Note: the PDK is modified. The flow below ran on IHP SG13G2 with a modified .lib file, in which the cells' delays, pin capacitances and power were randomly rescaled. The results are therefore not those of the original IHP SG13G2. The other PDK files (.lef, .gds, wire RC) are unchanged.

`config.mk`:
```
export PLATFORM = ihp-sg13g2
export DESIGN_NAME = oam_dma_flat
export DESIGN_NICKNAME = d
export VERILOG_FILES = /design/src/rtl/oam_dma_if.sv /design/src/rtl/oam_dma.sv /design/src/flat_wrapper.sv
export SDC_FILE = /design/constraint.sdc
export NUM_CORES = 1
export LEC_CHECK = 0
export ABC_CLOCK_PERIOD_IN_PS = 1850
export BUFFER_PORTS_ARGS = -buffer_cell sg13g2_buf_4
export CAP_MARGIN = 20
export CORE_MARGIN = 20
export CORE_UTILIZATION = 55
export DETAILED_ROUTE_END_ITERATION = 8
export HOLD_SLACK_MARGIN = 0.08
export LIB_FILES = /design/modified/sg13g2_stdcell_typ_1p20V_25C.lib
export PLACE_DENSITY = 0.93
export SETUP_SLACK_MARGIN = 0.4
export SLEW_MARGIN = 25
export SYNTH_ARGS = -nofsm -noshare
export SYNTH_HDL_FRONTEND = slang
export SYNTH_SLANG_ARGS = --single-unit
```
`constraint.sdc`:
```
create_clock -name clk -period 1.85 [get_ports clk]
set_clock_uncertainty 0.2 [all_clocks]
set_input_delay 0 -clock clk [delete_from_list [all_inputs] [get_ports clk]]
set_output_delay 0 -clock clk [all_outputs]
set_load 0.05 [all_outputs]
```
`src/rtl/oam_dma_if.sv`:
```
// Bus bundle between the CPU memory port, the OAM DMA engine and the system bus.
// The slave modport is the DMA engine's view; the master modport is the
// surrounding CPU and memory system.
interface oam_dma_if;
  logic [15:0] cpu_addr;
  logic        cpu_enable;
  logic        cpu_write;
  logic [7:0]  cpu_data_out;
  logic [7:0]  cpu_data_in;
  logic [15:0] ext_addr;
  logic        ext_enable;
  logic        ext_write;
  logic [7:0]  ext_data_out;
  logic [7:0]  ext_data_in;

  modport master (
    output cpu_addr, cpu_enable, cpu_write, cpu_data_out, ext_data_in,
    input  cpu_data_in, ext_addr, ext_enable, ext_write, ext_data_out
  );

  modport slave (
    input  cpu_addr, cpu_enable, cpu_write, cpu_data_out, ext_data_in,
    output cpu_data_in, ext_addr, ext_enable, ext_write, ext_data_out
  );
endinterface

```
`src/rtl/oam_dma.sv`:
```
// OAM DMA engine and system-bus arbiter. Sits between the CPU memory port and
// the system bus, owns the DMA source register and copies DMA_LENGTH bytes
// from {source, 0x00} into OAM, one byte per M-cycle. While copying, the CPU
// only keeps access to its own register; everything else reads 0xFF and
// writes are dropped.
module oam_dma #(
  parameter int          DMA_LENGTH  = 160,
  parameter int          START_DELAY = 1,
  parameter logic [15:0] REG_ADDR    = 16'hFF46
) (
  input  logic       clk,
  input  logic       reset,
  oam_dma_if.slave   bus,
  output logic [7:0] oam_addr,
  output logic       oam_write,
  output logic [7:0] oam_data,
  output logic       dma_active
);

  localparam logic [7:0] LAST_INDEX = 8'(DMA_LENGTH - 1);
  localparam logic [7:0] DELAY_INIT = 8'(START_DELAY);

  typedef enum logic [1:0] {
    IDLE  = 2'd0,
    START = 2'd1,
    COPY  = 2'd2
  } state_t;

  state_t     state;
  logic [1:0] phase;
  logic [7:0] delay;
  logic [7:0] index;
  logic [7:0] page;
  logic [7:0] src;

  logic reg_access;
  logic trigger;
  logic continue_old;

  // Echo RAM pages 0xE0-0xFF alias onto work RAM 0xC0-0xDF.
  function automatic logic [7:0] effective_page(input logic [7:0] value);
    return (value >= 8'hE0) ? (value - 8'h20) : value;
  endfunction

  assign reg_access   = (bus.cpu_addr == REG_ADDR);
  assign trigger      = bus.cpu_enable && bus.cpu_write && reg_access;
  assign continue_old = dma_active && (index != LAST_INDEX);

  // Phase counter, source register and copy sequencer; everything except the
  // phase commits on the M-cycle boundary (phase 3).
  always_ff @(posedge clk) begin
    if (reset) begin
      phase      <= 2'd0;
      state      <= IDLE;
      delay      <= 8'd0;
      index      <= 8'd0;
      page       <= 8'd0;
      src        <= 8'd0;
      oam_write  <= 1'b0;
      oam_addr   <= 8'd0;
      oam_data   <= 8'd0;
      dma_active <= 1'b0;
    end else begin
      phase     <= phase + 2'd1;
      oam_write <= 1'b0;
      if (phase == 2'd3) begin
        if (dma_active) begin
          oam_write <= 1'b1;
          oam_addr  <= index;
          oam_data  <= bus.ext_data_in;
        end
        if (trigger) begin
          src <= bus.cpu_data_out;
          if (START_DELAY == 0) begin
            state      <= COPY;
            dma_active <= 1'b1;
            index      <= 8'd0;
            page       <= effective_page(bus.cpu_data_out);
          end else begin
            state      <= START;
            delay      <= DELAY_INIT;
            dma_active <= continue_old;
            if (dma_active) begin
              index <= index + 8'd1;
            end
          end
        end else begin
          case (state)
            IDLE: begin
              dma_active <= 1'b0;
            end
            START: begin
              if (delay == 8'd1) begin
                state      <= COPY;
                dma_active <= 1'b1;
                index      <= 8'd0;
                page       <= effective_page(src);
              end else begin
                delay      <= delay - 8'd1;
                dma_active <= continue_old;
                if (dma_active) begin
                  index <= index + 8'd1;
                end
              end
            end
            COPY: begin
              if (index == LAST_INDEX) begin
                state      <= IDLE;
                dma_active <= 1'b0;
              end else begin
                index <= index + 8'd1;
              end
            end
            default: begin
              state      <= IDLE;
              dma_active <= 1'b0;
            end
          endcase
        end
      end
    end
  end

  // Bus arbitration: the copy owns the system bus; otherwise the CPU passes
  // through, except for the source register which is answered locally.
  always_comb begin
    bus.ext_addr     = 16'h0000;
    bus.ext_enable   = 1'b0;
    bus.ext_write    = 1'b0;
    bus.ext_data_out = 8'h00;
    bus.cpu_data_in  = 8'hFF;
    if (reset) begin
      bus.cpu_data_in = 8'hFF;
    end else if (dma_active) begin
      bus.ext_addr   = {page, index};
      bus.ext_enable = 1'b1;
      if (reg_access) begin
        bus.cpu_data_in = src;
      end
    end else if (reg_access) begin
      bus.cpu_data_in = src;
    end else begin
      bus.ext_addr     = bus.cpu_addr;
      bus.ext_enable   = bus.cpu_enable;
      bus.ext_write    = bus.cpu_write;
      bus.ext_data_out = bus.cpu_data_out;
      bus.cpu_data_in  = bus.ext_data_in;
    end
  end

endmodule

```
`src/flat_wrapper.sv`:
```
// flat-port wrapper written by rule: the top's interface ports become plain ports
module oam_dma_flat 
#(
  parameter int          DMA_LENGTH  = 160,
  parameter int          START_DELAY = 1,
  parameter logic [15:0] REG_ADDR    = 16'hFF46
)
  (clk, reset, oam_addr, oam_write, oam_data, dma_active, bus_cpu_addr, bus_cpu_enable, bus_cpu_write, bus_cpu_data_out, bus_ext_data_in, bus_cpu_data_in, bus_ext_addr, bus_ext_enable, bus_ext_write, bus_ext_data_out);
  oam_dma_if bus_i ();
  input  logic clk;
  input  logic reset;
  output logic [7:0] oam_addr;
  output logic oam_write;
  output logic [7:0] oam_data;
  output logic dma_active;
  input wire logic [$bits(bus_i.cpu_addr)-1:0] bus_cpu_addr;
  input wire logic [$bits(bus_i.cpu_enable)-1:0] bus_cpu_enable;
  input wire logic [$bits(bus_i.cpu_write)-1:0] bus_cpu_write;
  input wire logic [$bits(bus_i.cpu_data_out)-1:0] bus_cpu_data_out;
  input wire logic [$bits(bus_i.ext_data_in)-1:0] bus_ext_data_in;
  output wire logic [$bits(bus_i.cpu_data_in)-1:0] bus_cpu_data_in;
  output wire logic [$bits(bus_i.ext_addr)-1:0] bus_ext_addr;
  output wire logic [$bits(bus_i.ext_enable)-1:0] bus_ext_enable;
  output wire logic [$bits(bus_i.ext_write)-1:0] bus_ext_write;
  output wire logic [$bits(bus_i.ext_data_out)-1:0] bus_ext_data_out;
  assign bus_i.cpu_addr = bus_cpu_addr;
  assign bus_i.cpu_enable = bus_cpu_enable;
  assign bus_i.cpu_write = bus_cpu_write;
  assign bus_i.cpu_data_out = bus_cpu_data_out;
  assign bus_i.ext_data_in = bus_ext_data_in;
  assign bus_cpu_data_in = bus_i.cpu_data_in;
  assign bus_ext_addr = bus_i.ext_addr;
  assign bus_ext_enable = bus_i.ext_enable;
  assign bus_ext_write = bus_i.ext_write;
  assign bus_ext_data_out = bus_i.ext_data_out;
  oam_dma #(.DMA_LENGTH(DMA_LENGTH), .START_DELAY(START_DELAY), .REG_ADDR(REG_ADDR)) u_core (.clk(clk), .reset(reset), .bus(bus_i), .oam_addr(oam_addr), .oam_write(oam_write), .oam_data(oam_data), .dma_active(dma_active));
endmodule
```
`ihp-sg13g2_excerpts/config.mk`:
```
# Excerpt of ihp-sg13g2/config.mk
# A value set with ?= is a default, which the design's own settings replace.
export DONT_USE_CELLS += \
sg13g2_lgcp_1 \
sg13g2_sighold \
sg13g2_slgcp_1 \
sg13g2_dfrbp_2
export CORE_MARGIN ?= 17.5
export PLACE_DENSITY ?= 0.65
export MIN_ROUTING_LAYER    ?= Metal2
export MAX_ROUTING_LAYER    ?= Metal5
```
`ihp-sg13g2_excerpts/tech.lef`:
```
# Excerpt of ihp-sg13g2/lef/sg13g2_tech.lef
LAYER Metal2
  TYPE ROUTING ;
  DIRECTION VERTICAL ;
  PITCH 0.48 ;
  WIDTH 0.20 ;
END Metal2
LAYER Metal3
  TYPE ROUTING ;
  DIRECTION HORIZONTAL ;
  PITCH 0.42 ;
  WIDTH 0.20 ;
END Metal3
LAYER Metal4
  TYPE ROUTING ;
  DIRECTION VERTICAL ;
  PITCH 0.48 ;
  WIDTH 0.20 ;
END Metal4
LAYER Metal5
  TYPE ROUTING ;
  DIRECTION HORIZONTAL ;
  PITCH 0.42 ;
  WIDTH 0.20 ;
END Metal5
# Excerpt of ihp-sg13g2/lef/sg13g2_stdcell.lef
SITE CoreSite
  CLASS CORE ;
  SIZE 0.48 BY 3.78 ;
END CoreSite
```
`ihp-sg13g2_excerpts/setRC.tcl`:
```
# Excerpt of ihp-sg13g2/setRC.tcl
# Resistance in kohm and capacitance in pF, per um of wire. Final timing uses extracted values instead.
set_layer_rc -layer Metal2 -resistance 2.53519E-03 -capacitance 1.69121E-04
set_layer_rc -layer Metal3 -resistance 1.54329E-03 -capacitance 1.82832E-04
set_layer_rc -layer Metal4 -resistance 6.31424E-04 -capacitance 1.66454E-04
set_layer_rc -layer Metal5 -resistance 6.84051E-04 -capacitance 8.57431E-05
set_wire_rc -signal -resistance 2.07259E-03 -capacitance 1.73072E-04
set_wire_rc -clock -resistance 2.48603E-03 -capacitance 1.44812E-04
```
`ihp-sg13g2_excerpts/modified/cells.lib`:
```
/* modified .lib: these are not the original PDK's values */
/* Excerpt of the modified library that the flow read. It holds, for a selection of cell families,
   the type with the most instances after synthesis of run 1. Some cells of the worst setup path
   after synthesis of run 1 are included. Delay tables are given for some arcs of that path, cut to
   the rows and columns near its slews and loads. Further tables are examples, with their first few
   index points only. Other cells, attributes and tables are omitted. */
/* /design/modified/sg13g2_stdcell_typ_1p20V_25C.lib (modified) */
library (sg13g2_stdcell_typ_1p20V_25C) {
  delay_model : table_lookup;
  capacitive_load_unit (1,pf);
  leakage_power_unit : "1pW";
  time_unit : "1ns";
  voltage_unit : "1V";
  nom_voltage : 1.2;
  power_lut_template (POWER_7x7ds1) {
    variable_1 : input_transition_time;
    variable_2 : total_output_net_capacitance;
  }
  lu_table_template (TIMING_DELAY_7x7ds1) {
    variable_1 : input_net_transition;
    variable_2 : total_output_net_capacitance;
  }
  power_lut_template (passive_POWER_7x1ds1) {
    variable_1 : input_transition_time;
  }
  cell (sg13g2_a21oi_1) {
    area : 9.072;
    cell_leakage_power : 135.083;
    pin (Y) {
      direction : "output";
      function : "!((A1*A2)+B1)";
      max_capacitance : 0.3;
      timing () {
        related_pin : "A1";
        timing_sense : negative_unate;
        timing_type : combinational;
        cell_rise (TIMING_DELAY_7x7ds1) {
          index_1 ("0.0186, 0.0966");
          index_2 ("0.001, 0.0234, 0.039");
          values ( \
            "0.0314298, 0.119731, 0.180053", \
            "0.048674, 0.141479, 0.202085" \
          );
        }
      }
      internal_power () {
        related_pin : "B1";
        rise_power (POWER_7x7ds1) {
          index_1 ("0.0186, 0.0966");
          index_2 ("0.001, 0.0234, 0.039");
          values ( \
            "0.00207249, 0.002486, 0.00244785", \
            "0.00201756, 0.00225601, 0.0023004" \
          );
        }
      }
    }
    pin (A1) {
      direction : "input";
      capacitance : 0.0037674;
      rise_capacitance : 0.0037324;
      fall_capacitance : 0.0038024;
    }
    pin (A2) {
      direction : "input";
      capacitance : 0.00381186;
      rise_capacitance : 0.00386977;
      fall_capacitance : 0.00375395;
    }
    pin (B1) {
      direction : "input";
      capacitance : 0.00359786;
      rise_capacitance : 0.003686;
      fall_capacitance : 0.00350974;
    }
  }
  cell (sg13g2_and2_1) {
    area : 9.072;
    cell_leakage_power : 231.185;
    pin (X) {
      direction : "output";
      function : "(A*B)";
      max_capacitance : 0.3;
      timing () {
        related_pin : "A";
        timing_sense : positive_unate;
        timing_type : combinational;
        cell_rise (TIMING_DELAY_7x7ds1) {
          index_1 ("0.0186, 0.0966, 0.174");
          index_2 ("0.001, 0.0234");
          values ( \
            "0.0470712, 0.0959082", \
            "0.0699259, 0.119454", \
            "0.0849238, 0.135038" \
          );
        }
      }
    }
    pin (A) {
      direction : "input";
      capacitance : 0.00358501;
      rise_capacitance : 0.00358756;
      fall_capacitance : 0.00358244;
    }
    pin (B) {
      direction : "input";
      capacitance : 0.00357593;
      rise_capacitance : 0.00365119;
      fall_capacitance : 0.00350066;
    }
  }
  cell (sg13g2_buf_1) {
    area : 7.2576;
    cell_leakage_power : 168.785;
    pin (X) {
      direction : "output";
      function : "A";
      max_capacitance : 0.3;
      timing () {
        related_pin : "A";
        timing_sense : positive_unate;
        timing_type : combinational;
        cell_rise (TIMING_DELAY_7x7ds1) {
          index_1 ("0.174, 0.3294");
          index_2 ("0.0234, 0.039, 0.0648, 0.108");
          values ( \
            "0.157117, 0.197196, 0.263377, 0.373936", \
            "0.186488, 0.226491, 0.292373, 0.402803" \
          );
        }
      }
    }
    pin (A) {
      direction : "input";
      capacitance : 0.00242183;
      rise_capacitance : 0.00245322;
      fall_capacitance : 0.00239043;
    }
  }
  cell (sg13g2_dfrbpq_1) {
    area : 48.9888;
    cell_leakage_power : 924.034;
    pin (Q) {
      direction : "output";
      function : "IQ";
      max_capacitance : 0.3;
      timing () {
        related_pin : "CLK";
        timing_sense : non_unate;
        timing_type : rising_edge;
        cell_rise (TIMING_DELAY_7x7ds1) {
          index_1 ("0.0186, 0.0966, 0.174");
          index_2 ("0.039, 0.0648");
          values ( \
            "0.283413, 0.360314", \
            "0.324353, 0.400871", \
            "0.351678, 0.428184" \
          );
        }
      }
    }
    pin (CLK) {
      direction : "input";
      capacitance : 0.00293586;
      rise_capacitance : 0.00314751;
      fall_capacitance : 0.00268893;
      internal_power () {
        rise_power (passive_POWER_7x1ds1) {
          index_1 ("0.0186, 0.0966");
          values ( \
            "0.00607574, 0.00586328" \
          );
        }
      }
    }
    pin (D) {
      direction : "input";
      capacitance : 0.0015048;
      rise_capacitance : 0.0014941;
      fall_capacitance : 0.0015155;
    }
    pin (RESET_B) {
      direction : "input";
      capacitance : 0.00539186;
      rise_capacitance : 0.00540239;
      fall_capacitance : 0.00538308;
    }
    ff (IQ,IQN) {
      clear : "RESET_B'";
      clocked_on : "CLK";
      next_state : "D";
    }
  }
  cell (sg13g2_inv_1) {
    area : 5.4432;
    cell_leakage_power : 115.296;
    pin (Y) {
      direction : "output";
      function : "!(A)";
      max_capacitance : 0.3;
      timing () {
        related_pin : "A";
        timing_sense : negative_unate;
        timing_type : combinational;
        cell_fall (TIMING_DELAY_7x7ds1) {
          index_1 ("0.0966, 0.174, 0.3294");
          index_2 ("0.0234, 0.039");
          values ( \
            "0.11785, 0.155482", \
            "0.151895, 0.196172", \
            "0.20284, 0.259958" \
          );
        }
      }
    }
    pin (A) {
      direction : "input";
      capacitance : 0.00306817;
      rise_capacitance : 0.00312354;
      fall_capacitance : 0.00301281;
    }
  }
  cell (sg13g2_mux2_1) {
    area : 18.144;
    cell_leakage_power : 285.753;
    pin (X) {
      direction : "output";
      function : "(!S*A0)+(S*A1)";
      max_capacitance : 0.3;
      timing () {
        related_pin : "A0";
        timing_sense : positive_unate;
        timing_type : combinational;
        cell_rise (TIMING_DELAY_7x7ds1) {
          index_1 ("0.0186, 0.0966, 0.174");
          index_2 ("0.001, 0.0234, 0.039");
          values ( \
            "0.0451022, 0.0854183, 0.11076", \
            "0.0653764, 0.105882, 0.131279", \
            "0.0791729, 0.120189, 0.145667" \
          );
        }
      }
    }
    pin (A0) {
      direction : "input";
      capacitance : 0.00383716;
      rise_capacitance : 0.00389575;
      fall_capacitance : 0.00377855;
    }
    pin (A1) {
      direction : "input";
      capacitance : 0.00398076;
      rise_capacitance : 0.00403912;
      fall_capacitance : 0.0039224;
    }
    pin (S) {
      direction : "input";
      capacitance : 0.00696943;
      rise_capacitance : 0.00703329;
      fall_capacitance : 0.00690556;
    }
  }
  cell (sg13g2_nand2_1) {
    area : 7.2576;
    cell_leakage_power : 198.239;
    pin (Y) {
      direction : "output";
      function : "!(A*B)";
      max_capacitance : 0.3;
      timing () {
        related_pin : "B";
        timing_sense : negative_unate;
        timing_type : combinational;
        cell_fall (TIMING_DELAY_7x7ds1) {
          index_1 ("0.0966, 0.174");
          index_2 ("0.001, 0.0234");
          values ( \
            "0.0495464, 0.137", \
            "0.0613961, 0.162978" \
          );
        }
      }
      internal_power () {
        related_pin : "B";
        rise_power (POWER_7x7ds1) {
          index_1 ("0.0186, 0.0966, 0.174");
          index_2 ("0.001, 0.0234, 0.039");
          values ( \
            "0.00130434, 0.001403, 0.00138649", \
            "0.00120234, 0.00131197, 0.00131545", \
            "0.00128013, 0.00127074, 0.00129555" \
          );
        }
      }
    }
    pin (A) {
      direction : "input";
      capacitance : 0.00383829;
      rise_capacitance : 0.00389376;
      fall_capacitance : 0.00378281;
    }
    pin (B) {
      direction : "input";
      capacitance : 0.0039609;
      rise_capacitance : 0.00411772;
      fall_capacitance : 0.00380407;
    }
  }
  cell (sg13g2_nor2_1) {
    area : 7.2576;
    cell_leakage_power : 199.016;
    pin (Y) {
      direction : "output";
      function : "!(A+B)";
      max_capacitance : 0.3;
      timing () {
        related_pin : "A";
        timing_sense : negative_unate;
        timing_type : combinational;
        cell_rise (TIMING_DELAY_7x7ds1) {
          index_1 ("0.0186, 0.0966");
          index_2 ("0.0234, 0.039");
          values ( \
            "0.127959, 0.194395", \
            "0.15099, 0.21765" \
          );
        }
      }
    }
    pin (A) {
      direction : "input";
      capacitance : 0.00343597;
      rise_capacitance : 0.00340376;
      fall_capacitance : 0.00346817;
    }
    pin (B) {
      direction : "input";
      capacitance : 0.00329854;
      rise_capacitance : 0.00338183;
      fall_capacitance : 0.00321523;
    }
  }
  cell (sg13g2_o21ai_1) {
    area : 9.072;
    cell_leakage_power : 196.292;
    pin (Y) {
      direction : "output";
      function : "!((A1+A2)*B1)";
      max_capacitance : 0.3;
      timing () {
        related_pin : "A1";
        timing_sense : negative_unate;
        timing_type : combinational;
        cell_rise (TIMING_DELAY_7x7ds1) {
          index_1 ("0.0186, 0.0966");
          index_2 ("0.001, 0.0234");
          values ( \
            "0.0594889, 0.199028", \
            "0.08486, 0.227868" \
          );
        }
      }
    }
    pin (A1) {
      direction : "input";
      capacitance : 0.00320297;
      rise_capacitance : 0.00329097;
      fall_capacitance : 0.00311497;
    }
    pin (A2) {
      direction : "input";
      capacitance : 0.00317357;
      rise_capacitance : 0.00335116;
      fall_capacitance : 0.00299598;
    }
    pin (B1) {
      direction : "input";
      capacitance : 0.00304915;
      rise_capacitance : 0.00313464;
      fall_capacitance : 0.00296366;
    }
  }
  cell (sg13g2_or3_1) {
    area : 12.7008;
    cell_leakage_power : 162.158;
    pin (X) {
      direction : "output";
      function : "(A+B+C)";
      max_capacitance : 0.3;
      timing () {
        related_pin : "A";
        timing_sense : positive_unate;
        timing_type : combinational;
        cell_rise (TIMING_DELAY_7x7ds1) {
          index_1 ("0.0186, 0.0966");
          index_2 ("0.001, 0.0234, 0.039");
          values ( \
            "0.0593919, 0.121621, 0.161834", \
            "0.0970066, 0.159599, 0.199775" \
          );
        }
      }
    }
    pin (A) {
      direction : "input";
      capacitance : 0.0035541;
      rise_capacitance : 0.00356859;
      fall_capacitance : 0.00353961;
    }
    pin (B) {
      direction : "input";
      capacitance : 0.00346285;
      rise_capacitance : 0.0035132;
      fall_capacitance : 0.00341251;
    }
    pin (C) {
      direction : "input";
      capacitance : 0.00329222;
      rise_capacitance : 0.00342416;
      fall_capacitance : 0.00316029;
    }
  }
  cell (sg13g2_tiehi) {
    area : 7.2576;
    cell_leakage_power : 85.3572;
    pin (L_HI) {
      direction : "output";
      function : "1";
    }
  }
  cell (sg13g2_xnor2_1) {
    area : 14.5152;
    cell_leakage_power : 321.366;
    pin (Y) {
      direction : "output";
      function : "!(A^B)";
      max_capacitance : 0.3;
      timing () {
        related_pin : "A";
        timing_sense : non_unate;
        timing_type : combinational;
        cell_rise (TIMING_DELAY_7x7ds1) {
          index_1 ("0.0186, 0.0966, 0.174");
          index_2 ("0.001, 0.0234, 0.039");
          values ( \
            "0.0369893, 0.126762, 0.187916", \
            "0.0557177, 0.148636, 0.210038", \
            "0.0673521, 0.16753, 0.229461" \
          );
        }
      }
    }
    pin (A) {
      direction : "input";
      capacitance : 0.00511583;
      rise_capacitance : 0.00514603;
      fall_capacitance : 0.00508563;
    }
    pin (B) {
      direction : "input";
      capacitance : 0.00463036;
      rise_capacitance : 0.00464975;
      fall_capacitance : 0.00461098;
    }
  }
}
```
Results with the modified .lib:
Use of the excerpt's cells after synthesis of run 1
{"lib_cell": "nand2_1", "count": 95, "total_area_um2": 689.5}
{"lib_cell": "dfrbpq_1", "count": 54, "total_area_um2": 2645.4}
{"lib_cell": "a21oi_1", "count": 53, "total_area_um2": 480.8}
{"lib_cell": "nor2_1", "count": 36, "total_area_um2": 261.3}
{"lib_cell": "o21ai_1", "count": 33, "total_area_um2": 299.4}
{"lib_cell": "buf_1", "count": 21, "total_area_um2": 152.4}
{"lib_cell": "inv_1", "count": 19, "total_area_um2": 103.4}
{"lib_cell": "and2_1", "count": 15, "total_area_um2": 136.1}
{"lib_cell": "or3_1", "count": 2, "total_area_um2": 25.4}
{"lib_cell": "mux2_1", "count": 1, "total_area_um2": 18.1}
{"lib_cell": "xnor2_1", "count": 1, "total_area_um2": 14.5}
{"lib_cell": "tiehi", "count": 1, "total_area_um2": 7.3}
{"lib_cell": "other types (18)", "count": 106, "total_area_um2": 1129.7}
{"lib_cell": "total", "count": 437, "total_area_um2": 5963.3}

Slew, load and delay along the worst setup path after synthesis of run 1
Ideal clock, no wire load.
{"block": "synth_path_start", "kind": "reg2reg", "launch_clk_at_ns": 0.0000}
{"lib_cell": "dfrbpq_1", "arc": "CLK->Q", "edge_in_out": "rise->rise", "input_slew_ns": 0.0000, "fanout": 2, "load_pF": 0.0524, "cell_delay_ns": 0.3138}
{"lib_cell": "buf_1", "arc": "A->X", "edge_in_out": "rise->rise", "input_slew_ns": 0.2349, "fanout": 8, "load_pF": 0.0243, "cell_delay_ns": 0.1709}
{"lib_cell": "inv_1", "arc": "A->Y", "edge_in_out": "rise->fall", "input_slew_ns": 0.1001, "fanout": 7, "load_pF": 0.0245, "cell_delay_ns": 0.1222}
{"lib_cell": "nor2_1", "arc": "A->Y", "edge_in_out": "fall->rise", "input_slew_ns": 0.0928, "fanout": 7, "load_pF": 0.0272, "cell_delay_ns": 0.1659}
{"lib_cell": "buf_1", "arc": "A->X", "edge_in_out": "rise->rise", "input_slew_ns": 0.1767, "fanout": 10, "load_pF": 0.0412, "cell_delay_ns": 0.2033}
{"lib_cell": "nand2_1", "arc": "B->Y", "edge_in_out": "rise->fall", "input_slew_ns": 0.1619, "fanout": 1, "load_pF": 0.0038, "cell_delay_ns": 0.0720}
{"lib_cell": "a21oi_1", "arc": "A1->Y", "edge_in_out": "fall->rise", "input_slew_ns": 0.0440, "fanout": 1, "load_pF": 0.0015, "cell_delay_ns": 0.0390}
{"block": "synth_capture", "arrival_time_ns": 1.0871, "required_ns": 1.5204, "slack_ns": 0.4333}

Results with the modified .lib:
==> impl_results.md, run 1 <==
- Status: complete, no violations
- RSZ-0062 raised after global routing: true
- Residual DRC count: 0
- Data arrival, critical path: 1.35 ns
- Ports: 88
- Row count: 26
- Max Fclk: 683 MHz
- Core area: 0.0102 mm²
- P_int: 1.05 mW
- Worst-path clk slew: 0.05 ns
- CTS sink count: 54
- Initial antenna violation count: 0
- Number of nets with antenna violations after routing: 0
- Vias: 4118
- Routed WL per cell: 27.5 µm
- Largest net degree at the start of global routing: 9
- Worst min-delay path category: in2out
- CP Capture Type: flip-flop
- TAP cells: 0
- Most common cell after layout, fill and taps aside: buf_4
- Setup ws final: 0.387 ns
- Fraction of layout cells with a size suffix above 1: 17.5%
- CP required: 1.74 ns
- Yosys reg bits: 54
- First-pass GRT wire length: 25.7 mm
- Syn avg cell area: 13.6 µm²
- Final WL: 17.9 mm
- Clock power share: 24.4%
- Worst-Skew Late Latency: 0.22 ns
- CTS H-Tree Depth: 3
- Max-fanout violation count: 0
- Ant diodes: 0
- Port Buffers: 87
- Die height: 144 µm
- Top_reg_cell synth: dfrbpq_1
- Max Slew Vio Count: 0
- Peak fanout along the critical path: 5
- Final Hold Viols: 0
- Initial DRC Count: 414
- CTS max path bufs: 2
- Die W: 144 µm
- Hpwl dp: 11.9 mm
- Worst setup SP type: input pin
- Final setup vio count: 0
- Root buffer cell: buf_4
- Fin crit share: 79.1%
- Syn Inst Count: 437
- Dpl ws: 0.333 ns
- Most frequent cells in the layout: buf_4 (97), nand2_1 (95), tiehi (54), a21oi_1 (53), dfrbpq_1 (50)
- PwrDens: 173 mW/mm²
- DR pass1 iterations: 4
- Worst-margin pin slew: 0.214 ns
- Critical path class: in2reg
- Vias in the first global route: 3689
- Maximum vdd drop: 2.43 mV
- TritonCTS clock tree: built
- Synth-to-layout area growth: 45.3%
- Overall Global Routing Usage: 10.9%
- Total gr overflow: 0
- P_sw: 447 µW
- CTS buffer count: 9
- Part of the power in registers: 58.3%
- Mapped cell area: 0.00596 mm²
- Synth warn: 1
- Final core occ: 85.1%
- Sw Ratio: 29.8%
- Distinct cells, synth: 30
- Starting Density: 58.5%
- TNS Setup: 0 ns
- Filler Cell Count: 356
- Via-to-Cell Ratio: 6.34
- Final Critical Period: 1.46 ns
- Comb pwr share: 17.3%
- Max_cap viols: 0
- Post-synthesis sequential area ratio: 44.4%
- Nets: 686
- P_leak: 276 nW
- Slew headroom: 91.5%
- Routability congestion estimate: 0.584
- Hold Slack: 0.0486 ns
- DIE AREA: 0.0208 mm²
-- metal layers --
metal | up-vias | routed length [µm] | GRT usage, %
Metal1 | 1911 | - | -
Metal2 | 1873 | 8740 | 30.3
Metal3 | 316 | 6770 | 14.4
Metal4 | 18 | 2280 | 1.03
Metal5 | - | 82 | 0
-- cells by family (layout without fill, tap and decap cells) --
group	Yosys count	count (layout)	share of synthesized area, %
compound gates	106	106	16.9
simple gates	227	227	32.3
xor+xnor	1	1	0.243
buf+inv	47	207	5.84
mux	1	1	0.304
other cells	1	54	0.122
flops	54	54	44.4
-- registers in the layout (all words and copies together), names as in the netlist --
register           flops
u_core.delay           8
u_core.dma_active      1
u_core.phase           2
u_core.oam_write       1
u_core.page            8
u_core.state           2
u_core.oam_data        8
u_core.index           8
u_core.oam_addr        8
u_core.src             8
-- power by group through the flow --
| stage | logic, mW | clock network (mW) | registers [mW] |
|---|---|---|---|
| 3_5_place_dp | 0.214 | 0 | 0.886 |
| 4_1_cts | 0.244 | 0.366 | 0.874 |
| 6_report | 0.259 | 0.366 | 0.874 |
| 2_1_floorplan | 0.132 | 0 | 0.883 |
| 3_3_place_gp | 0.209 | 0 | 0.886 |
| 5_1_grt | 0.275 | 0.411 | 0.873 |
-- worst max-delay path, stage by stage --
cell and delay (ns):
buf_4 0.06, nand4_1 0.15, nor4_2 0.19, buf_1 0.14, nand3_1 0.13, dlygate4sd3_1 0.46, a22oi_1 0.11, a21oi_1 0.05
o21ai_1 0.07
-- worst paths after layout --
kind	startpoint	end	slack, ns	cells past startpoint
min reg2reg	u_core.page[0]	u_core.page[0]	0.10	2
max reg2reg	u_core.index[3]	u_core.index[4]	0.43	6
max	bus_cpu_addr[9]	u_core.index[3]	0.39	9
min	bus_cpu_addr[5]	bus_ext_addr[5]	0.05	4
-- repair_timing --
item / in CTS / in global routing
endpoints found under the setup margin: 1 / 31
hold endpoints to repair: 64 / 15
pin swaps: 1 / 3
setup buffers: 0 / 6
resized for setup: 0 / 13
hold buffers: 44 / 4
-- metrics by stage --
stage | power [mW] | cells | cell area, µm²
2_1_floorplan | 1.01 | 490 | 6350
3_3_place_gp | 1.09 | 585 | 7630
3_5_place_dp | 1.10 | 585 | 7630
4_1_cts | 1.48 | 640 | 8490
5_1_grt | 1.56 | 650 | 8670
6_report | 1.50 | 650 | 8670
-- final cells by class --
cell class	count	area, µm²	area share [%]
multi-input combinational	335	2990	34.5
sequential	54	2650	30.6
timing repair buffer	176	2380	27.4
tie	54	392	4.52
clock buffer	9	131	1.51
inverter	20	111	1.28
clock inverter	2	10.9	0.126
-- cell usage after synthesis (2+ instances only) --
cell	count	area share [%]
nor4_1	6	1.1
a21oi_1	53	8.1
nor2_1	36	4.4
a221oi_1	2	0.49
or3_1	2	0.43
buf_2	2	0.30
dfrbpq_1	54	44
inv_1	19	1.7
buf_4	3	0.73
nand3b_1	4	0.85
nand2_1	95	12
and4_1	5	1.2
buf_1	21	2.6
a22oi_1	17	3.1
nor2b_1	20	3.0
nand2b_1	2	0.30
nand3_1	21	3.2
o21ai_1	33	5.0
nor3_1	10	1.5
and3_1	4	0.85
nand4_1	5	0.91
and2_1	15	2.3
No activity file was read; power rests on OpenSTA's default activity.
==> inputs of run 2 (changes only) <==
Settings changed: ABC_CLOCK_PERIOD_IN_PS 1850 to 1200, CORE_UTILIZATION 55 to 50, PLACE_DENSITY 0.93 to 0.9.
Clock period 1.85 ns to 1.2 ns, I/O delays scaled along.
Results with the modified .lib:
==> run 2 against run 1 <==
  * The flow now finishes with violations (hold timing, setup timing)
  * Die area increased by 7.2%
  * Power increased by 72%
  * Worst hold slack got worse by 0.12 ns
  * Non-clock buffer count increased by 60
  * Utilization increased by 9.9 points
  * Sequential share of layout area decreased by 6.1 points
  * Routed wire length increased by 55%
  * Count of clock-buffer cells in the layout increased by 5
  * Critical path type is now reg2reg
  * Highest routed layer unchanged
==> impl_results.md, run 2 (synthesis gave the netlist of run 1 again) <==
- Max-fanout violation count: 0
- CTS buffer count: 9
- Maximum vdd drop: 3.19 mV
- Crit path cell chain: and4_1 -> nand3_1 -> a21o_2 -> o21ai_1 -> o21ai_1 -> buf_2 -> o21ai_1
- Worst-Skew Late Latency: 0.24 ns
- Row count: 28
- Hpwl dp: 12.4 mm
- Metal4 WL post-DR: 5.38 mm
- CTS sink count: 54
- Fraction of layout cells with a size suffix above 1: 46.9%
- Routed WL per cell: 38.8 µm
- Hold depth: 5
- Starting Density: 51.7%
- CP required: 1.08 ns
- Post-Place Cells: 626
- Root buffer cell: buf_4
- CTS max path bufs: 2
- Final Hold Viols: 4
- Number of nets with antenna violations after routing: 0
- Die W: 149 µm
- Core area: 0.0115 mm²
- Final Critical Period: 1.47 ns
- Nets: 746
- Most common cell after layout, fill and taps aside: buf_8
- TAP cells: 0
- First-pass GRT wire length: 32.9 mm
- Ant diodes: 0
- Routability congestion estimate: 0.513
- DR pass1 iterations: 5
- P_leak: 332 nW
- Worst min-delay path category: in2reg
- Max_cap viols: 0
- Hold Slack: -0.0684 ns
- Initial DRC Count: 838
- Dpl ws: -0.138 ns
- Metal2 WL: 12.4 mm
- Data arrival, critical path: 1.35 ns
- Worst-margin pin slew: 0.302 ns
- Total gr overflow: 0
- DR WL Metal3: 9.79 mm
- Port Buffers: 87
- Worst R2R Path Depth: 7
- Peak fanout along the critical path: 4
- Residual DRC count: 0
- CP Capture Type: flip-flop
- Power, Total: 2.58 mW
- Largest stage delay on the critical path: 0.22 ns
- CTS H-Tree Depth: 3
- Fin cells: 715
- Worst setup SP type: flip-flop
- Largest net degree at the start of global routing: 9
- Critical path class: reg2reg
- Vias: 5170
- Ports: 88
- Top cell by count, worst path: o21ai_1
- Overall Global Routing Usage: 13.5%
- Setup ws final: -0.271 ns
- Initial antenna violation count: 0
- Slowest cell on the critical path: dfrbpq_1
- Max Fclk: 680 MHz
- Most frequent cells in the layout: buf_8 (73), buf_1 (72), nand2_2 (66), tiehi (54), buf_4 (51)
- RSZ-0062 raised after global routing: true
- Die height: 149 µm
- Final WL: 27.8 mm
- TritonCTS clock tree: built
- Failing checks: hold timing, setup timing
- Synth-to-layout area growth: 83.6%
- PwrDens: 236 mW/mm²
- Via-to-Cell Ratio: 7.23
- Worst-path clk slew: 0.07 ns
- Max Slew Vio Count: 0
- Status: finished, violations left
- Vias in the first global route: 4348
- Slew headroom: 87.9%
- Final setup vio count: 55
- Fin crit share: 123%
- DIE AREA: 0.0223 mm²
## run 2: report_power, final
part           internal, mW  switching [mW]
Sequential             1.34         0.00494
Clock                 0.180           0.546
Combinational         0.165           0.350
Total                  1.68           0.901
## run 2: worst paths after layout
path / start / end / slack (ns)
setup / recovery: u_core.index[1] / u_core.index[0] / -0.27
hold / removal: bus_cpu_enable / u_core.index[6] / -0.07
setup reg to reg: u_core.index[1] / u_core.index[0] / -0.27
hold reg to reg: u_core.oam_addr[5] / u_core.oam_addr[5] / 0.13
## run 2: area by class of cell
class                   instances  area, µm²
repair buffers                236       4000
multi-input cells             335       3570
flip-flops and latches         54       2690
fillers                       174        581
tie cells                      54        392
clock buffers                  14        167
inverters                      20        125
clock inverters                 2       10.9
## run 2: metrics by stage
step	util (%)	hold WS, ns	TNS [ns]	area (µm²)
6_report	95.0	-0.0684	-4.69	11000
5_1_grt	95.0	-0.0708	-6.63	11000
4_1_cts	88.9	-0.160	-0.00917	10300
3_5_place_dp	72.2	-0.0426	-2.97	8330
3_3_place_gp	72.2	-0.0458	-1.80	8330
2_1_floorplan	-	-0.113	0	6830
## run 2: worst max-delay path, delay by kind of cell, from the launching register on
| kind | cells | cell delay [ns] |
|---|---|---|
| DFF | 1 | 0.22 |
| AOI/OAI and AO/OA | 4 | 0.47 |
| buffers and inverters | 1 | 0.10 |
| and+or+nand+nor | 2 | 0.31 |
## run 2: per-layer routing
| metal | global-route usage (%) | vias up | share of wire [%] |
|---|---|---|---|
| Metal5 | 0 | - | 0.70 |
| Metal3 | 15.7 | 685 | 35 |
| Metal4 | 3.27 | 42 | 19 |
| Metal2 | 38.6 | 2407 | 45 |
| Metal1 | - | 2036 | - |
## run 2: what timing repair did
item,in CTS,in global routing
setup buffers,37,15
hold endpoints to repair,73,46
endpoints found under the setup margin,87,105
pin swaps,38,48
hold buffers,19,3
gates resized for setup,162,84
==> inputs of run 3 (changes only) <==
Settings changed: CAP_MARGIN 20 to not set, SETUP_SLACK_MARGIN 0.4 to not set.
Results with the modified .lib:
==> run 3 against run 2 <==
  * The flow finishes with violations (setup timing)
  * Utilization is 10 points lower
  * Global-route usage is 1.8 points lower
  * Flip-flop and latch count unchanged
  * Sequential share of layout area up 2.6 points
  * Worst hold slack improved by 0.15 ns
  * Register-to-register slack better by 0.02 ns
  * Count of clock-buffer cells in the layout decreased by 1
  * First-iteration DRC count fell by 17%
  * Combinational power is 9.3% lower
  * Power fell by 4.4%
  * Largest cell class unchanged
  * Highest routed layer unchanged
==> impl_results.md, run 3 (synthesis gave the netlist of run 1 again) <==
- PwrDens: 252 mW/mm²
- Max Slew Vio Count: 0
- Crit-path leading delay family: buffers and inverters
- Worst-path clk slew: 0.05 ns
- Nets: 760
- Buf+Inv Stages, Crit Path: 8
- Max-fanout violation count: 0
- Row count: 28
- Ports: 88
- Slew headroom: 90.4%
- CP Capture Type: flip-flop
- Crit path cell chain: buf_16 -> nand4_1 -> buf_4 -> nor4_2 -> buf_1 -> buf_1 -> buf_1 -> buf_1 -> nand4_1 -> a221oi_1 -> buf_2 -> buf_1 -> nand4_1 -> o21ai_1
- Fin crit share: 123%
- Hold path startpoint: bus_cpu_data_out[3]
- Metal2 WL: 10.6 mm
- DR WL Metal3: 7.98 mm
- Final WL: 23.0 mm
- Hpwl dp: 12.5 mm
- CTS buffer count: 9
- Data arrival, critical path: 1.36 ns
- First-pass GRT wire length: 29.2 mm
- Largest net degree at the start of global routing: 9
- Maximum vdd drop: 5.60 mV
- Power, Total: 2.47 mW
- Residual DRC count: 0
- Slowest cell on the critical path: a221oi_1
- Ant diodes: 0
- DIE AREA: 0.0223 mm²
- Hold Slack: 0.0774 ns
- Status: finished, violations left
- Failing checks: setup timing
- Largest stage delay on the critical path: 0.18 ns
- Number of nets with antenna violations after routing: 0
- Worst min-delay path category: in2reg
- Starting Density: 51.7%
- Most common cell after layout, fill and taps aside: buf_4
- Vias: 4791
- Fraction of layout cells with a size suffix above 1: 24.7%
- Routed WL per cell: 31.6 µm
- Max Fclk: 675 MHz
- CP required: 1.08 ns
- CTS H-Tree Depth: 3
- Initial antenna violation count: 0
- DP Area: 0.00800 mm²
- R2R Path Start: u_core.delay[7]
- Dpl ws: -0.226 ns
- Worst setup SP type: input pin
- Die W: 149 µm
- TAP cells: 0
- Design area: 0.00980 mm²
- Total gr overflow: 0
- Die height: 149 µm
- Setup ws final: -0.281 ns
- P_leak: 341 nW
- Overall Global Routing Usage: 11.7%
- CTS sink count: 54
- Worst-margin pin slew: 0.242 ns
- Core area: 0.0115 mm²
- Final Critical Period: 1.48 ns
- Critical path class: in2reg
- Metal4 WL post-DR: 4.35 mm
- TritonCTS clock tree: built
- RSZ-0062 raised after global routing: true
- DR pass1 iterations: 5
- Vias in the first global route: 4126
- Final setup vio count: 63
- Routability congestion estimate: 0.489
- Root buffer cell: buf_4
- Worst-Skew Late Latency: 0.23 ns
- Top cell by count, worst path: buf_1
- Initial DRC Count: 694
- Final Hold Viols: 0
- Port Buffers: 87
- Most frequent cells in the layout: buf_4 (88), nand2_1 (83), buf_1 (77), tiehi (54), dlygate4sd3_1 (48)
- Synth-to-layout area growth: 64.3%
- CTS max path bufs: 2
- Worst Setup SP: bus_cpu_addr[15]
- Via-to-Cell Ratio: 6.58
- Peak fanout along the critical path: 5
- Max_cap viols: 0
-- run 3: cell count changes in the layout (fill, tap and decap cells not counted), sizes merged --
cell,before,now
dlygate4sd3,21,48
buf,229,215
-- run 3: worst min-delay path, stage by stage --
cell and delay, ns:
dlygate4sd3_1 0.33, buf_4 0.07, nand2_1 0.03, a21oi_1 0.04
-- run 3: cell type report --
cell class,count,area (µm²)
repair buffers,250,3380
clock inverters,2,10.9
inverters,20,116
clock buffers,13,160
tie cells,54,392
flip-flops and latches,54,2660
fillers,370,1730
multi-input cells,335,3080
-- run 3: layer usage --
| layer | share of wire, % | GRT usage [%] | vias up |
|---|---|---|---|
| Metal5 | 0.41 | 0 | - |
| Metal2 | 46 | 32.3 | 2167 |
| Metal1 | - | - | 2061 |
| Metal4 | 19 | 1.96 | 38 |
| Metal3 | 35 | 15.0 | 525 |
-- run 3: where the power goes --
part	switching [mW]	internal [mW]
registers	0.00412	1.34
clock network	0.485	0.174
logic	0.308	0.159
-- run 3: final timing paths --
check                                          end  slack, ns  cells after the start
worst max-delay path               u_core.index[3]      -0.28                     14
worst min-delay path                 u_core.src[3]       0.08                      4
worst max register to register     u_core.index[3]      -0.25                      8
worst min register to register  u_core.oam_data[7]       0.10                      2
-- run 3: through the flow --
step / TNS, ns / std cells / utilization [%]
after floorplan: -0.00194 / 490 / -
after global placement: -2.51 / 629 / 69.4
after detailed placement: -5.28 / 629 / 69.4
after CTS: -0.276 / 709 / 79.8
after global routing: -9.20 / 728 / 85.0
final: -6.69 / 728 / 85.0
-- run 3: timing repair --
action | 4_1_cts | 5_1_grt
setup buffers | 23 | 17
resized for setup | 36 | 65
pin swaps | 12 | 18
endpoints found under the setup margin | 60 | 82
endpoints found under the hold margin | 70 | 7
hold buffers | 42 | 6
